==> config.mk <==
export PLATFORM = asap7
export DESIGN_NAME = fix_ari_mul_seq
export DESIGN_NICKNAME = d
export VERILOG_FILES = /design/src/rtl/fix_ari_mul_seq.sv
export SDC_FILE = /design/constraint.sdc
export NUM_CORES = 1
export LEC_CHECK = 0
export BUFFER_PORTS_ARGS = -buffer_cell BUFx2_ASAP7_75t_R
export CAP_MARGIN = 10
export CORE_MARGIN = 2
export CORE_UTILIZATION = 45
export CORNER = BC
export DETAILED_ROUTE_END_ITERATION = 7
export PLACE_DENSITY = 0.65
export SLEW_MARGIN = 10
export SYNTH_ARGS = -nofsm -noshare
export SYNTH_HDL_FRONTEND = slang
export SYNTH_SLANG_ARGS = --single-unit
==> constraint.sdc <==
# times in ps, capacitances in fF
create_clock -name clk -period 580 [get_ports clk]
set_clock_uncertainty 20 [all_clocks]
set_input_delay 29 -clock clk [delete_from_list [all_inputs] [get_ports clk]]
set_output_delay 29 -clock clk [all_outputs]
set_load 0.5 [all_outputs]
==> src/rtl/fix_ari_mul_seq.sv <==
// Sequential signed fixed-point multiplier (Q12.16 by default).
// Operands are reduced to sign + magnitude and multiplied with a radix-2
// shift-add loop, one multiplier bit per cycle (LSB first). The magnitude is
// then rounded half-up, which gives half-away-from-zero rounding once the
// sign is applied. It is also saturated to the symmetric range [MIN, MAX].
// A single operation is in flight at a time, with valid/ready handshakes on
// both sides.
module fix_ari_mul_seq #(
  parameter int                      DATA = 29,
  parameter int                      INTE = 12,
  parameter int                      POIN = 16,
  parameter logic signed [DATA-1:0]  MIN  = 29'sh10000001,
  parameter logic signed [DATA-1:0]  MAX  = 29'sh0FFFFFFF
) (
  input  logic                   clk,
  input  logic                   rst_n,
  input  logic                   in_valid,
  output logic                   in_ready,
  input  logic signed [DATA-1:0] data_in1,
  input  logic signed [DATA-1:0] data_in2,
  output logic                   out_valid,
  input  logic                   out_ready,
  output logic signed [DATA-1:0] data_out,
  output logic                   ovf
);

  // The Q format only makes sense when sign + integer + fraction fill the word.
  generate
    if (DATA != 1 + INTE + POIN) begin : g_bad_width
      $error("fix_ari_mul_seq: DATA must equal 1+INTE+POIN");
    end
  endgenerate

  localparam int AW = 2 * DATA;           // accumulator width, holds |a|*|b|
  localparam int CW = $clog2(DATA + 1);   // counter also reaches DATA safely

  // Rounding constant: one half LSB of the Q-format result.
  localparam logic [AW-1:0] RND     = AW'(1) << (POIN - 1);
  // MAX is positive, so zero extension gives its full-width magnitude.
  localparam logic [AW-1:0] MAX_EXT = {{DATA{1'b0}}, MAX};

  typedef enum logic [1:0] {
    IDLE = 2'd0,
    MUL  = 2'd1,
    FIN  = 2'd2,
    DONE = 2'd3
  } state_e;

  state_e                   state_q;
  logic                     in_ready_q;
  logic                     out_valid_q;
  logic signed [DATA-1:0]   data_out_q;
  logic                     ovf_q;
  logic                     sign_q;
  logic        [DATA-1:0]   mcand_q;
  logic        [DATA-1:0]   mplier_q;
  logic        [AW-1:0]     acc_q;
  logic        [CW-1:0]     cnt_q;

  logic        [DATA-1:0]   mag1_d;
  logic        [DATA-1:0]   mag2_d;
  logic        [AW-1:0]     pp_d;
  logic        [AW-1:0]     acc_d;
  logic        [AW-1:0]     rsum_d;
  logic        [AW-1:0]     rmag_d;
  logic                     sat_d;
  logic signed [DATA-1:0]   res_d;

  // Operand magnitudes. The most negative input (-2^(DATA-1)) negates to its
  // own bit pattern, which read unsigned is exactly the right magnitude.
  always_comb begin
    mag1_d = data_in1;
    mag2_d = data_in2;
    if (data_in1[DATA-1]) mag1_d = $unsigned(-data_in1);
    if (data_in2[DATA-1]) mag2_d = $unsigned(-data_in2);
  end

  // Shift-add step: add the multiplicand weighted by the current bit position.
  always_comb begin
    pp_d  = {{DATA{1'b0}}, mcand_q} << cnt_q;
    acc_d = acc_q;
    if (mplier_q[cnt_q]) acc_d = acc_q + pp_d;
  end

  // Round the magnitude at full width, then saturate and apply the sign.
  // Comparing before any truncation means huge products cannot wrap into
  // the legal range.
  always_comb begin
    rsum_d = acc_q + RND;
    rmag_d = rsum_d >> POIN;
    sat_d  = (rmag_d > MAX_EXT);
    res_d  = $signed(rmag_d[DATA-1:0]);
    if (sign_q) res_d = -$signed(rmag_d[DATA-1:0]);
    if (sat_d)  res_d = sign_q ? MIN : MAX;
  end

  // Control FSM with registered handshake and result outputs.
  always_ff @(posedge clk or negedge rst_n) begin
    if (!rst_n) begin
      state_q     <= IDLE;
      in_ready_q  <= 1'b1;
      out_valid_q <= 1'b0;
      data_out_q  <= '0;
      ovf_q       <= 1'b0;
      sign_q      <= 1'b0;
      mcand_q     <= '0;
      mplier_q    <= '0;
      acc_q       <= '0;
      cnt_q       <= '0;
    end else begin
      case (state_q)
        IDLE: begin
          if (in_valid && in_ready_q) begin
            sign_q     <= data_in1[DATA-1] ^ data_in2[DATA-1];
            mcand_q    <= mag1_d;
            mplier_q   <= mag2_d;
            acc_q      <= '0;
            cnt_q      <= '0;
            in_ready_q <= 1'b0;
            state_q    <= MUL;
          end
        end
        MUL: begin
          acc_q <= acc_d;
          cnt_q <= cnt_q + CW'(1);
          if (cnt_q == CW'(DATA - 1)) state_q <= FIN;
        end
        FIN: begin
          data_out_q  <= res_d;
          ovf_q       <= sat_d;
          out_valid_q <= 1'b1;
          state_q     <= DONE;
        end
        DONE: begin
          // The result stays held until the consumer takes it. Ready for the
          // next operand returns on the same edge.
          if (out_ready) begin
            out_valid_q <= 1'b0;
            in_ready_q  <= 1'b1;
            state_q     <= IDLE;
          end
        end
        default: begin
          state_q     <= IDLE;
          in_ready_q  <= 1'b1;
          out_valid_q <= 1'b0;
        end
      endcase
    end
  end

  assign in_ready  = in_ready_q;
  assign out_valid = out_valid_q;
  assign data_out  = data_out_q;
  assign ovf       = ovf_q;

endmodule

Yosys cells after proc, flatten, opt, wreduce, memory -nomap -nowiden
Cells that the tools add are included.
{"block": "op_classes", "n_addsub": 6, "magnitude_cmp": 2, "eq_ne": 8, "n_shift": 1, "mux": 21, "bitwise_logic": 1, "reduce_logical": 11}
{"operator": "$mux 29", "n": 5}
{"operator": "$mux 58", "n": 2}
{"operator": "$pmux 58 s2", "n": 1}
{"operator": "$neg 29->29", "n": 3}
{"operator": "$add 58x16->58 const B", "n": 1}
{"operator": "$add 58x58->58", "n": 1}
{"operator": "$shl 29x5->58", "n": 1}
{"operator": "$gt 42x28->1 const B", "n": 1}
{"operator": "$pmux 5 s2", "n": 1}
{"operator": "$reduce_and 3->1", "n": 3}
{"operator": "$ne 2x2->1 const B", "n": 4}
{"operator": "$pmux 2 s4", "n": 1}
{"operator": "$lt 5x6->1 const B", "n": 1}
{"operator": "$mux 2", "n": 3}
{"operator": "$reduce_and 2->1", "n": 3}
{"operator": "$reduce_bool 2->1", "n": 3}
{"operator": "$add 5x1->5 const B", "n": 1}
{"operator": "$bmux 1 s5", "n": 1}
{"operator": "$eq 5x5->1 const B", "n": 1}
{"operator": "$mux 5", "n": 1}
{"operator": "$eq 2x2->1 const B", "n": 2}
{"operator": "$mux 1", "n": 4}
{"operator": "$pmux 1 s2", "n": 2}
{"operator": "$eq 2x1->1 const B", "n": 1}
{"operator": "other kinds (3)", "n": 3}
{"block": "totals", "regBits": 156, "inputBits": 62, "output_inout_bits": 32, "word_cells": 60}

Depth between registers and ports, before layout
Gate-level depths: netlist (run 1).
{"block": "logic_depth", "depth_word": 4, "depth_mapped": 19, "ltp_nobuf": 15}

Worst setup path before layout (run 1)
No wires, ideal clock.
{"block": "synth_timing", "kind": "register to register", "from": "register acc_q[18]", "to": "register data_out_q[4] (netlist: data_out[4])", "setup_ps": 15.2, "t_arrival_ps": 441.7, "t_required_ps": 544.8, "slack_ps": 103.1, "path_stages_with_launch": 18, "n_path_buf": 2, "synth_period_minus_slack_ps": 476.9, "cell_sequence": "DFFASRHQNx1 > BUFx6f > OR5x1 > OR4x1 > OR4x2 > OR3x2 > OR3x1 > OR4x2 > OR4x1 > NOR2x1 > AO21x1 > AND5x2 > AND2x4 > BUFx12f > NAND2x2 > OR4x1 > AND4x1 > AOI21x1"}
{"block": "synth_via", "elab_chain_len": 4, "word_cells_on_any_way": 5, "classes_between": "add/sub (2); order compare (1); mux (2)"}
{"item": "start: declaration", "line_no": "57", "text": "logic [AW-1:0] acc_q;"}
{"item": "start signal: assignment", "line_no": "108", "text": "acc_q <= '0;"}
{"item": "start signal: assignment", "line_no": "117", "text": "acc_q <= '0;"}
{"item": "start signal: assignment", "line_no": "124", "text": "acc_q <= acc_d;"}
{"item": "$add 58x16->58 *", "line_no": "89", "text": "rsum_d = acc_q + RND;"}
{"item": "$neg 29->29", "line_no": "93", "text": "if (sign_q) res_d = -$signed(rmag_d[DATA-1:0]);"}
{"item": "$mux 29", "line_no": "93"}
{"item": "$mux 29 *", "line_no": "94", "text": "if (sat_d) res_d = sign_q ? MIN : MAX;"}
{"item": "end signal: assignment", "line_no": "129", "text": "data_out_q <= res_d;"}
{"item": "end: declaration", "line_no": "52", "text": "logic signed [DATA-1:0] data_out_q;"}
Mark *: on every way between the ends. The rest lies on a longest branch, timed or not.
A chain may end at the register's enable or synchronous reset.

Worst setup path in the final report (run 1)
{"block": "layout_timing", "from": "register cnt_q[0]", "to": "register acc_q[55]"}
{"block": "layout_via", "elab_chain_len": 4, "word_cells_on_any_way": 8, "classes_between": "add/sub (1); eq/ne (1); shift (1); mux (4); reduce/logical (1)"}
{"item": "start: declaration", "line_no": "58", "text": "logic [CW-1:0] cnt_q;"}
{"item": "start signal: assignment", "line_no": "125", "text": "cnt_q <= cnt_q + CW'(1);"}
{"item": "$shl 29x5->58 / $bmux 1 s5 (equally long branches)", "line_no": "80, 82"}
{"item": "$add 58x58->58 / $mux 1 (equally long branches)", "line_no": "82", "text": "if (mplier_q[cnt_q]) acc_d = acc_q + pp_d;"}
{"item": "$mux 58 / $ne 2x2->1 (equally long branches)"}
{"item": "$pmux 58 s2 / $reduce_and 3->1 (equally long branches)"}
Several ways; a longest one is shown, not always the timed one. The select of a mux whose other input is x is not followed.

==> summary.txt, run 1 <==
placed cells: 2588
Final Hold Viols: 1
synth unique cells: 47
Worst Max-Slew Pin Slew: 273 ps
fraction of layout cells with a size suffix above 1: 0.437
RSZ-0062 raised after global routing: false
utilization after layout: 0.519
Critical Path RT: 605 ps
Root Buffer: BUFx8
DRC viols: 0
CTS tree: built
VDD IR-drop max: 0.00584 V
CP endpoint kind: flip-flop
Yosys reg bits: 156
setup violators final: 0
top sig layer: M7
min Tclk post-route: 563 ps
first-pass GRT wire length: 11.5 mm
Synth Warn #: 1
overall global routing resource usage: 0.108
async set-reset flop share out of synthesis: 1.00
final worst path period share: 0.971
Leakage: 196 nW
Starting Density: 0.456
Final #Nets: 2735
DR vias: 24000
CP max FO: 65
post-DP HPWL: 5.87 mm
Ports: 94
Min Hold Slack: -0.118 ps
Cells after Synth: 2277
vias in the first global route: 21200
WL M4: 874 um
max-slew violation count: 0
area of the multi-input gates: 200 sq um
Worst-Skew Late Latency: 73 ps
Cell Count, Final, Fillers Out: 2867
hold crit path type: in -> async
die height: 28.8 um
Final TNS setup: 0 ps
CTS Buf Count: 17
failing checks: negative hold slack
post-CTS setup buffer count: 0
DR WL M3: 3.77 mm
TritonRoute pass-1 iters: 4
CTS H-tree depth: 4
clock sink total: 156
Worst-path clk slew: 12 ps
DP Area: 289 sq um
Tot Pwr: 6.56 mW
relative slew slack: 0.147
port bufs: 93
status: complete, but fails checks
WL final: 7.64 mm
arrival time of the worst setup path: 588 ps
site row count: 91
CP Class: reg -> reg
syn_area_per_cell: 0.122 sq um
die width: 28.8 um
Synth Flop Type: DFFASRHQNx1
WL per Instance: 2.66 um
post-route antenna net violation count: 0
maxcap violations: 0
vias per cell: 8.39
initial DRC count: 700
RD Place Congestion: 0.643
Area Overhead vs Synth: 13.7%
# fillers: 3141
Synth Cell Area: 278 sq um
startpoint types: flip-flop
FF/Latch Area: 59.1 sq um
Seq/Total Area, Yosys: 0.213
Pwr Density: 20800 nW/um^2
core box area: 609 sq um
wl on M2: 2.71 mm
cell area after layout: 316 sq um
Die Area: 832 sq um
n_diodes: 0
largest net degree at the start of global routing: 93
grt ovf: 0
Max Freq: 1780 MHz
CTS Buffer Depth: 2
==> where the power goes <==
group | leakage, nW | total (mW) | switching [mW] | internal [mW]
Sequential | 18.2 | 0.891 | 0.231 | 0.660
Combinational | 171 | 5.14 | 2.65 | 2.49
Clock | 6.98 | 0.526 | 0.217 | 0.309
==> final cells by class <==
class	count	share of cell area
repair buffers	375	0.0903
multi-input cells	1811	0.635
tie cells	156	0.0216
inverters	156	0.0216
clock inverters	12	0.00960
clock buffers	19	0.0183
well taps	182	0.0168
flip-flops and latches	156	0.187
==> synth_stat cells, drive strengths merged (9+ instances only) <==
cell       instances  area [sq um]
NAND2            165          14.5
MAJ               33          4.33
OAI22              9          1.31
OR2               57          4.99
NOR2              47          4.11
AO21             188          16.4
OR5               13          1.52
AO22              26          3.41
XOR2              37          5.93
OAI21             80          9.33
OA33              12          1.75
OR4               37          3.81
AO221             20          2.92
AO211             14          3.27
AOI21             66          7.70
AOI211            18          3.15
OA31              15          3.28
INV              156          6.82
OA211            120          14.0
AO32              20          2.33
AND3             143          12.5
OR3              135          11.8
OA21             181          18.5
DFFASRHQN        156          59.1
AND2             135          11.9
XNOR2            125          20.0
NOR3              29          4.65
AND4              33          3.37
AO31              13          3.03
BUF              153          11.5
==> sequential cells by signal (all words and copies together) (netlist names) <==
| register | count |
|---|---|
| mcand_q | 29 |
| mplier_q | 29 |
| ovf | 1 |
| in_ready | 1 |
| acc_q | 58 |
| out_valid | 1 |
| data_out | 29 |
| state_q | 2 |
| cnt_q | 5 |
| sign_q | 1 |
==> repair_timing <==
item	in CTS	in global routing
gates resized for setup	0	0
hold buffers	233	14
hold endpoints to repair	123	11
==> critical path: stages, from the launching register on <==
cell and delay (ps):
DFFASRHQNx1 46, BUFx6f 25, OA211x2 66, OR3x1 33
AND3x1 32, OA211x2 31, OR4x1 39, NOR2x1 20
AND3x1 22, AND3x1 18, AO221x1 27, AO221x1 30
AO221x1 23, XOR2x2 27, AND3x1 18, AO21x1 12
==> per-layer routing <==
layer  GRT usage  vias to the layer above
M7      0.000470                        -
M6       0.00169                        2
M5        0.0305                        4
M4        0.0312                      201
M3         0.220                     1627
M2         0.242                    13300
M1             -                     8910
==> placed cells by master (no fill, tap or decap), types with 29 or more instances in the layout <==
cell type / n
OA211x2: 120
OA21x2: 181
NAND2x1: 163
NOR3x1: 29
OR2x2: 57
TIEHIx1: 156
AOI21x1: 66
MAJx2: 33
DFFASRHQNx1: 156
AND4x1: 33
XOR2x2: 37
AND3x1: 143
BUFx2: 339
OAI21x1: 80
XNOR2x2: 125
OR3x1: 133
AND2x2: 134
AO21x1: 187
OR4x1: 35
NOR2x1: 47
INVx1: 156
==> final timing paths <==
path	start	endpoint	slack, ps	cells past startpoint
max	cnt_q[0]$_DFFE_PN0P_	acc_q[55]$_DFFE_PN0P_	17	15
min	rst_n	mplier_q[0]$_DFFE_PN0P_	-0.1	5
max reg2reg	cnt_q[0]$_DFFE_PN0P_	acc_q[55]$_DFFE_PN0P_	17	15
min reg2reg	mplier_q[1]$_DFFE_PN0P_	mplier_q[1]$_DFFE_PN0P_	19	1
max in group asynchronous	rst_n	in_ready$_DFFE_PN1P_	425	5
min in group clk	data_in1[1]	mcand_q[3]$_DFFE_PN0P_	2	6
==> through the flow <==
step | setup slack [ps] | hold WS, ps
2_1_floorplan | 103 | -16.8
4_1_cts | 45.8 | 0.212
3_5_place_dp | 59.8 | 18.4
5_1_grt | 15.7 | 0.364
6_report | 16.7 | -0.118
3_3_place_gp | 66.6 | 17.0
==> cell families (layout without fill, tap and decap cells) <==
kind of cell / after synthesis / count (layout) / share of synthesized area
buf+inv: 309 / 562 / 0.0659
simple gates: 806 / 806 / 0.270
fa+ha+maj: 33 / 33 / 0.0156
xor+xnor: 162 / 162 / 0.0935
compound gates: 810 / 810 / 0.342
flops: 156 / 156 / 0.213
other cells: 1 / 156 / 0.000157
No activity file was read; power rests on OpenSTA's default activity.
==> run 2: changes to the inputs <==
--- a/config.mk
+++ b/config.mk
@@ -10,6 +10,7 @@
 export CORE_MARGIN = 2
 export CORE_UTILIZATION = 45
 export CORNER = BC
+export CTS_BUF_LIST = BUFx4_ASAP7_75t_R
 export DETAILED_ROUTE_END_ITERATION = 7
 export PLACE_DENSITY = 0.65
 export SLEW_MARGIN = 10
==> run 2 against run 1 <==
  * Power down 4.3%
  * Cell area shrank 1.9%
  * Critical path type unchanged
  * Die area is the same
  * The run now ends clean
  * Clock-buffer cell count is 2 lower
  * Hold slack gained 0.56 ps
  * Global-route usage decreased by 0.11 points
  * Largest cell class unchanged
  * Register-to-register slack worse by 3 ps
  * Sequential power is 0.6% lower
  * Setup slack got worse by 2.7 ps
  * Clock power shrank 48%
==> summary.txt, run 2 (same netlist as run 1, synthesis figures left out) <==
initial DRC count: 730 (+4.3%)
Critical Path RT: 610 ps (+5 ps)
status: completed
largest net degree at the start of global routing: 93 (unchanged)
first-pass GRT wire length: 11.5 mm (-0.74%)
RSZ-0062 raised after global routing: false
Area Overhead vs Synth: 11.5%
min Tclk post-route: 566 ps (+2.65 ps)
Worst-Skew Late Latency: 69 ps (-5 ps)
Starting Density: 0.456 (unchanged)
DP Area: 289 sq um (unchanged)
CTS H-tree depth: 4 (unchanged)
VDD IR-drop max: 0.00575 V (-1.5%)
max-slew violation count: 0 (unchanged)
hold crit path type: in -> async
setup violators final: 0 (unchanged)
overall global routing resource usage: 0.107 (-0.00108)
DRC viols: 0 (unchanged)
post-DP HPWL: 5.87 mm (unchanged)
relative slew slack: 0.241 (+0.0940)
wl on M2: 2.71 mm (+0.11%)
DR WL M3: 3.74 mm (-0.98%)
Die Area: 832 sq um (unchanged)
critical path depth in cells: 16 (+1)
CTS Buf Count: 17 (unchanged)
FF/Latch Area: 59.1 sq um (unchanged)
Final #Nets: 2706 (-1.1%)
vias per cell: 8.44 (+0.62%)
WL per Instance: 2.67 um (+0.18%)
Worst-path clk slew: 23 ps (+12 ps)
Most flops, register: acc_q
fraction of layout cells with a size suffix above 1: 0.431 (-0.00614)
n_diodes: 0 (unchanged)
most frequent cells in the layout: 310 x BUFx2, 187 x AO21x1, 181 x OA21x2, 163 x NAND2x1
CP endpoint kind: flip-flop
Bufs and invs on worst path: 1 (unchanged)
vias in the first global route: 21000 (-0.54%)
Worst Max-Slew Pin Slew: 243 ps (-30.1 ps)
CP Cell Sequence: BUFx6f, AND2x2, OA211x2, AO21x1, OA33x2, OA211x2, XNOR2x2, AND4x1, AND3x1, AND2x2, AO221x1, AO21x1, AOI221x1, OA21x2, XNOR2x2, AO21x1
core box area: 609 sq um (unchanged)
die height: 28.8 um (unchanged)
clock sink total: 156 (unchanged)
slowest CP cell: AND2x2
Max Freq: 1770 MHz (-0.47%)
WL final: 7.57 mm (-0.84%)
CP top delay family: compound AO/OA/AOI/OAI gates
CP Class: reg -> reg
Root Buffer: BUFx4
port bufs: 93 (unchanged)
final worst path period share: 0.976 (+0.00458)
maxcap violations: 0 (unchanged)
max reg flops: 58 (unchanged)
CTS tree: built
area of the multi-input gates: 200 sq um (unchanged)
slowest cell delay on critical path: 54 ps (-13 ps)
grt ovf: 0 (unchanged)
R2R depth: 16 (+1)
Leakage: 191 nW (-3.0%)
startpoint types: flip-flop
TritonRoute pass-1 iters: 4 (unchanged)
Worst path most repeated cell: AO21x1
WL M4: 843 um (-3.5%)
CP max FO: 65 (unchanged)
DR vias: 24000 (-0.40%)
commonest non-fill, non-tap cell in the layout: BUFx2
Pwr Density: 20200 nW/um^2 (-2.5%)
Final Hold Viols: 0 (-1)
arrival time of the worst setup path: 596 ps (+8 ps)
cell area after layout: 310 sq um (-1.9%)
RD Place Congestion: 0.643 (unchanged)
site row count: 91 (unchanged)
die width: 28.8 um (unchanged)
post-route antenna net violation count: 0 (unchanged)
Final TNS setup: 0 ps (unchanged)
CTS Buffer Depth: 2 (unchanged)
# fillers: 3180 (+1.2%)
Ports: 94 (unchanged)
[run 2: changes by cell type in the layout (fill, tap and decap cells not counted), sizes merged]
| cell | delta |
|---|---|
| BUF | -31 |
| INV | +2 |
[run 2: repair_timing]
item | CTS | global route
setup buffers | 0 | 0
hold endpoints to repair | 123 | 0
hold buffers | 218 | 0
resized for setup | 0 | 0
[run 2: metal layers]
| layer | GRT usage | share of wire | vias to the layer above |
|---|---|---|---|
| M2 | 0.240 | 0.36 | 13300 |
| M6 | 0.00169 | 0.0021 | 2 |
| M4 | 0.0298 | 0.11 | 192 |
| M7 | 0.000470 | 0.00040 | - |
| M3 | 0.218 | 0.49 | 1614 |
| M5 | 0.0303 | 0.034 | 6 |
| M1 | - | - | 8852 |
[run 2: path summary, 6_finish.rpt]
| check | startpoint | end | slack, ps |
|---|---|---|---|
| worst max-delay path | cnt_q[0]$_DFFE_PN0P_ | acc_q[57]$_DFFE_PN0P_ | 14 |
| worst min-delay path | rst_n | mplier_q[0]$_DFFE_PN0P_ | 0.4 |
| worst max register to register | cnt_q[0]$_DFFE_PN0P_ | acc_q[57]$_DFFE_PN0P_ | 14 |
| worst min register to register | mplier_q[1]$_DFFE_PN0P_ | mplier_q[1]$_DFFE_PN0P_ | 19 |
| max in group asynchronous | rst_n | in_ready$_DFFE_PN1P_ | 432 |
| min in group clk | data_in1[13] | mcand_q[13]$_DFFE_PN0P_ | 5 |
[run 2: cell type report]
class                           instances  area share
Clock buffer                           17     0.00560
Clock inverter                         14      0.0102
Inverter                              156      0.0220
Multi-Input combinational cell       1811       0.647
Sequential cell                       156       0.191
Tap cell                              182      0.0171
Tie cell                              156      0.0220
Timing Repair Buffer                  346      0.0853
[run 2: metrics by stage]
step	total power, mW	utilization	hold WS (ps)	cells	setup WS [ps]
global route	6.46	0.509	0.0868	2838	17.7
detailed placement	5.86	0.474	18.4	2588	59.8
finish	6.27	0.509	0.439	2838	14.1
global placement	5.82	0.474	17.0	2588	66.6
floorplan	5.30	-	-16.8	2432	103
CTS	6.20	0.508	1.12	2837	51.4
[run 2: report_power, final]
| part | internal [mW] | switching, mW |
|---|---|---|
| logic | 2.47 | 2.65 |
| registers | 0.655 | 0.231 |
| clock network | 0.0914 | 0.183 |
| total | 3.21 | 3.06 |
[run 2: tightest hold or removal path, stage by stage]
cell and delay (ps):
BUFx2 10, BUFx2 11, BUFx2 12, BUFx3 14, BUFx3 38
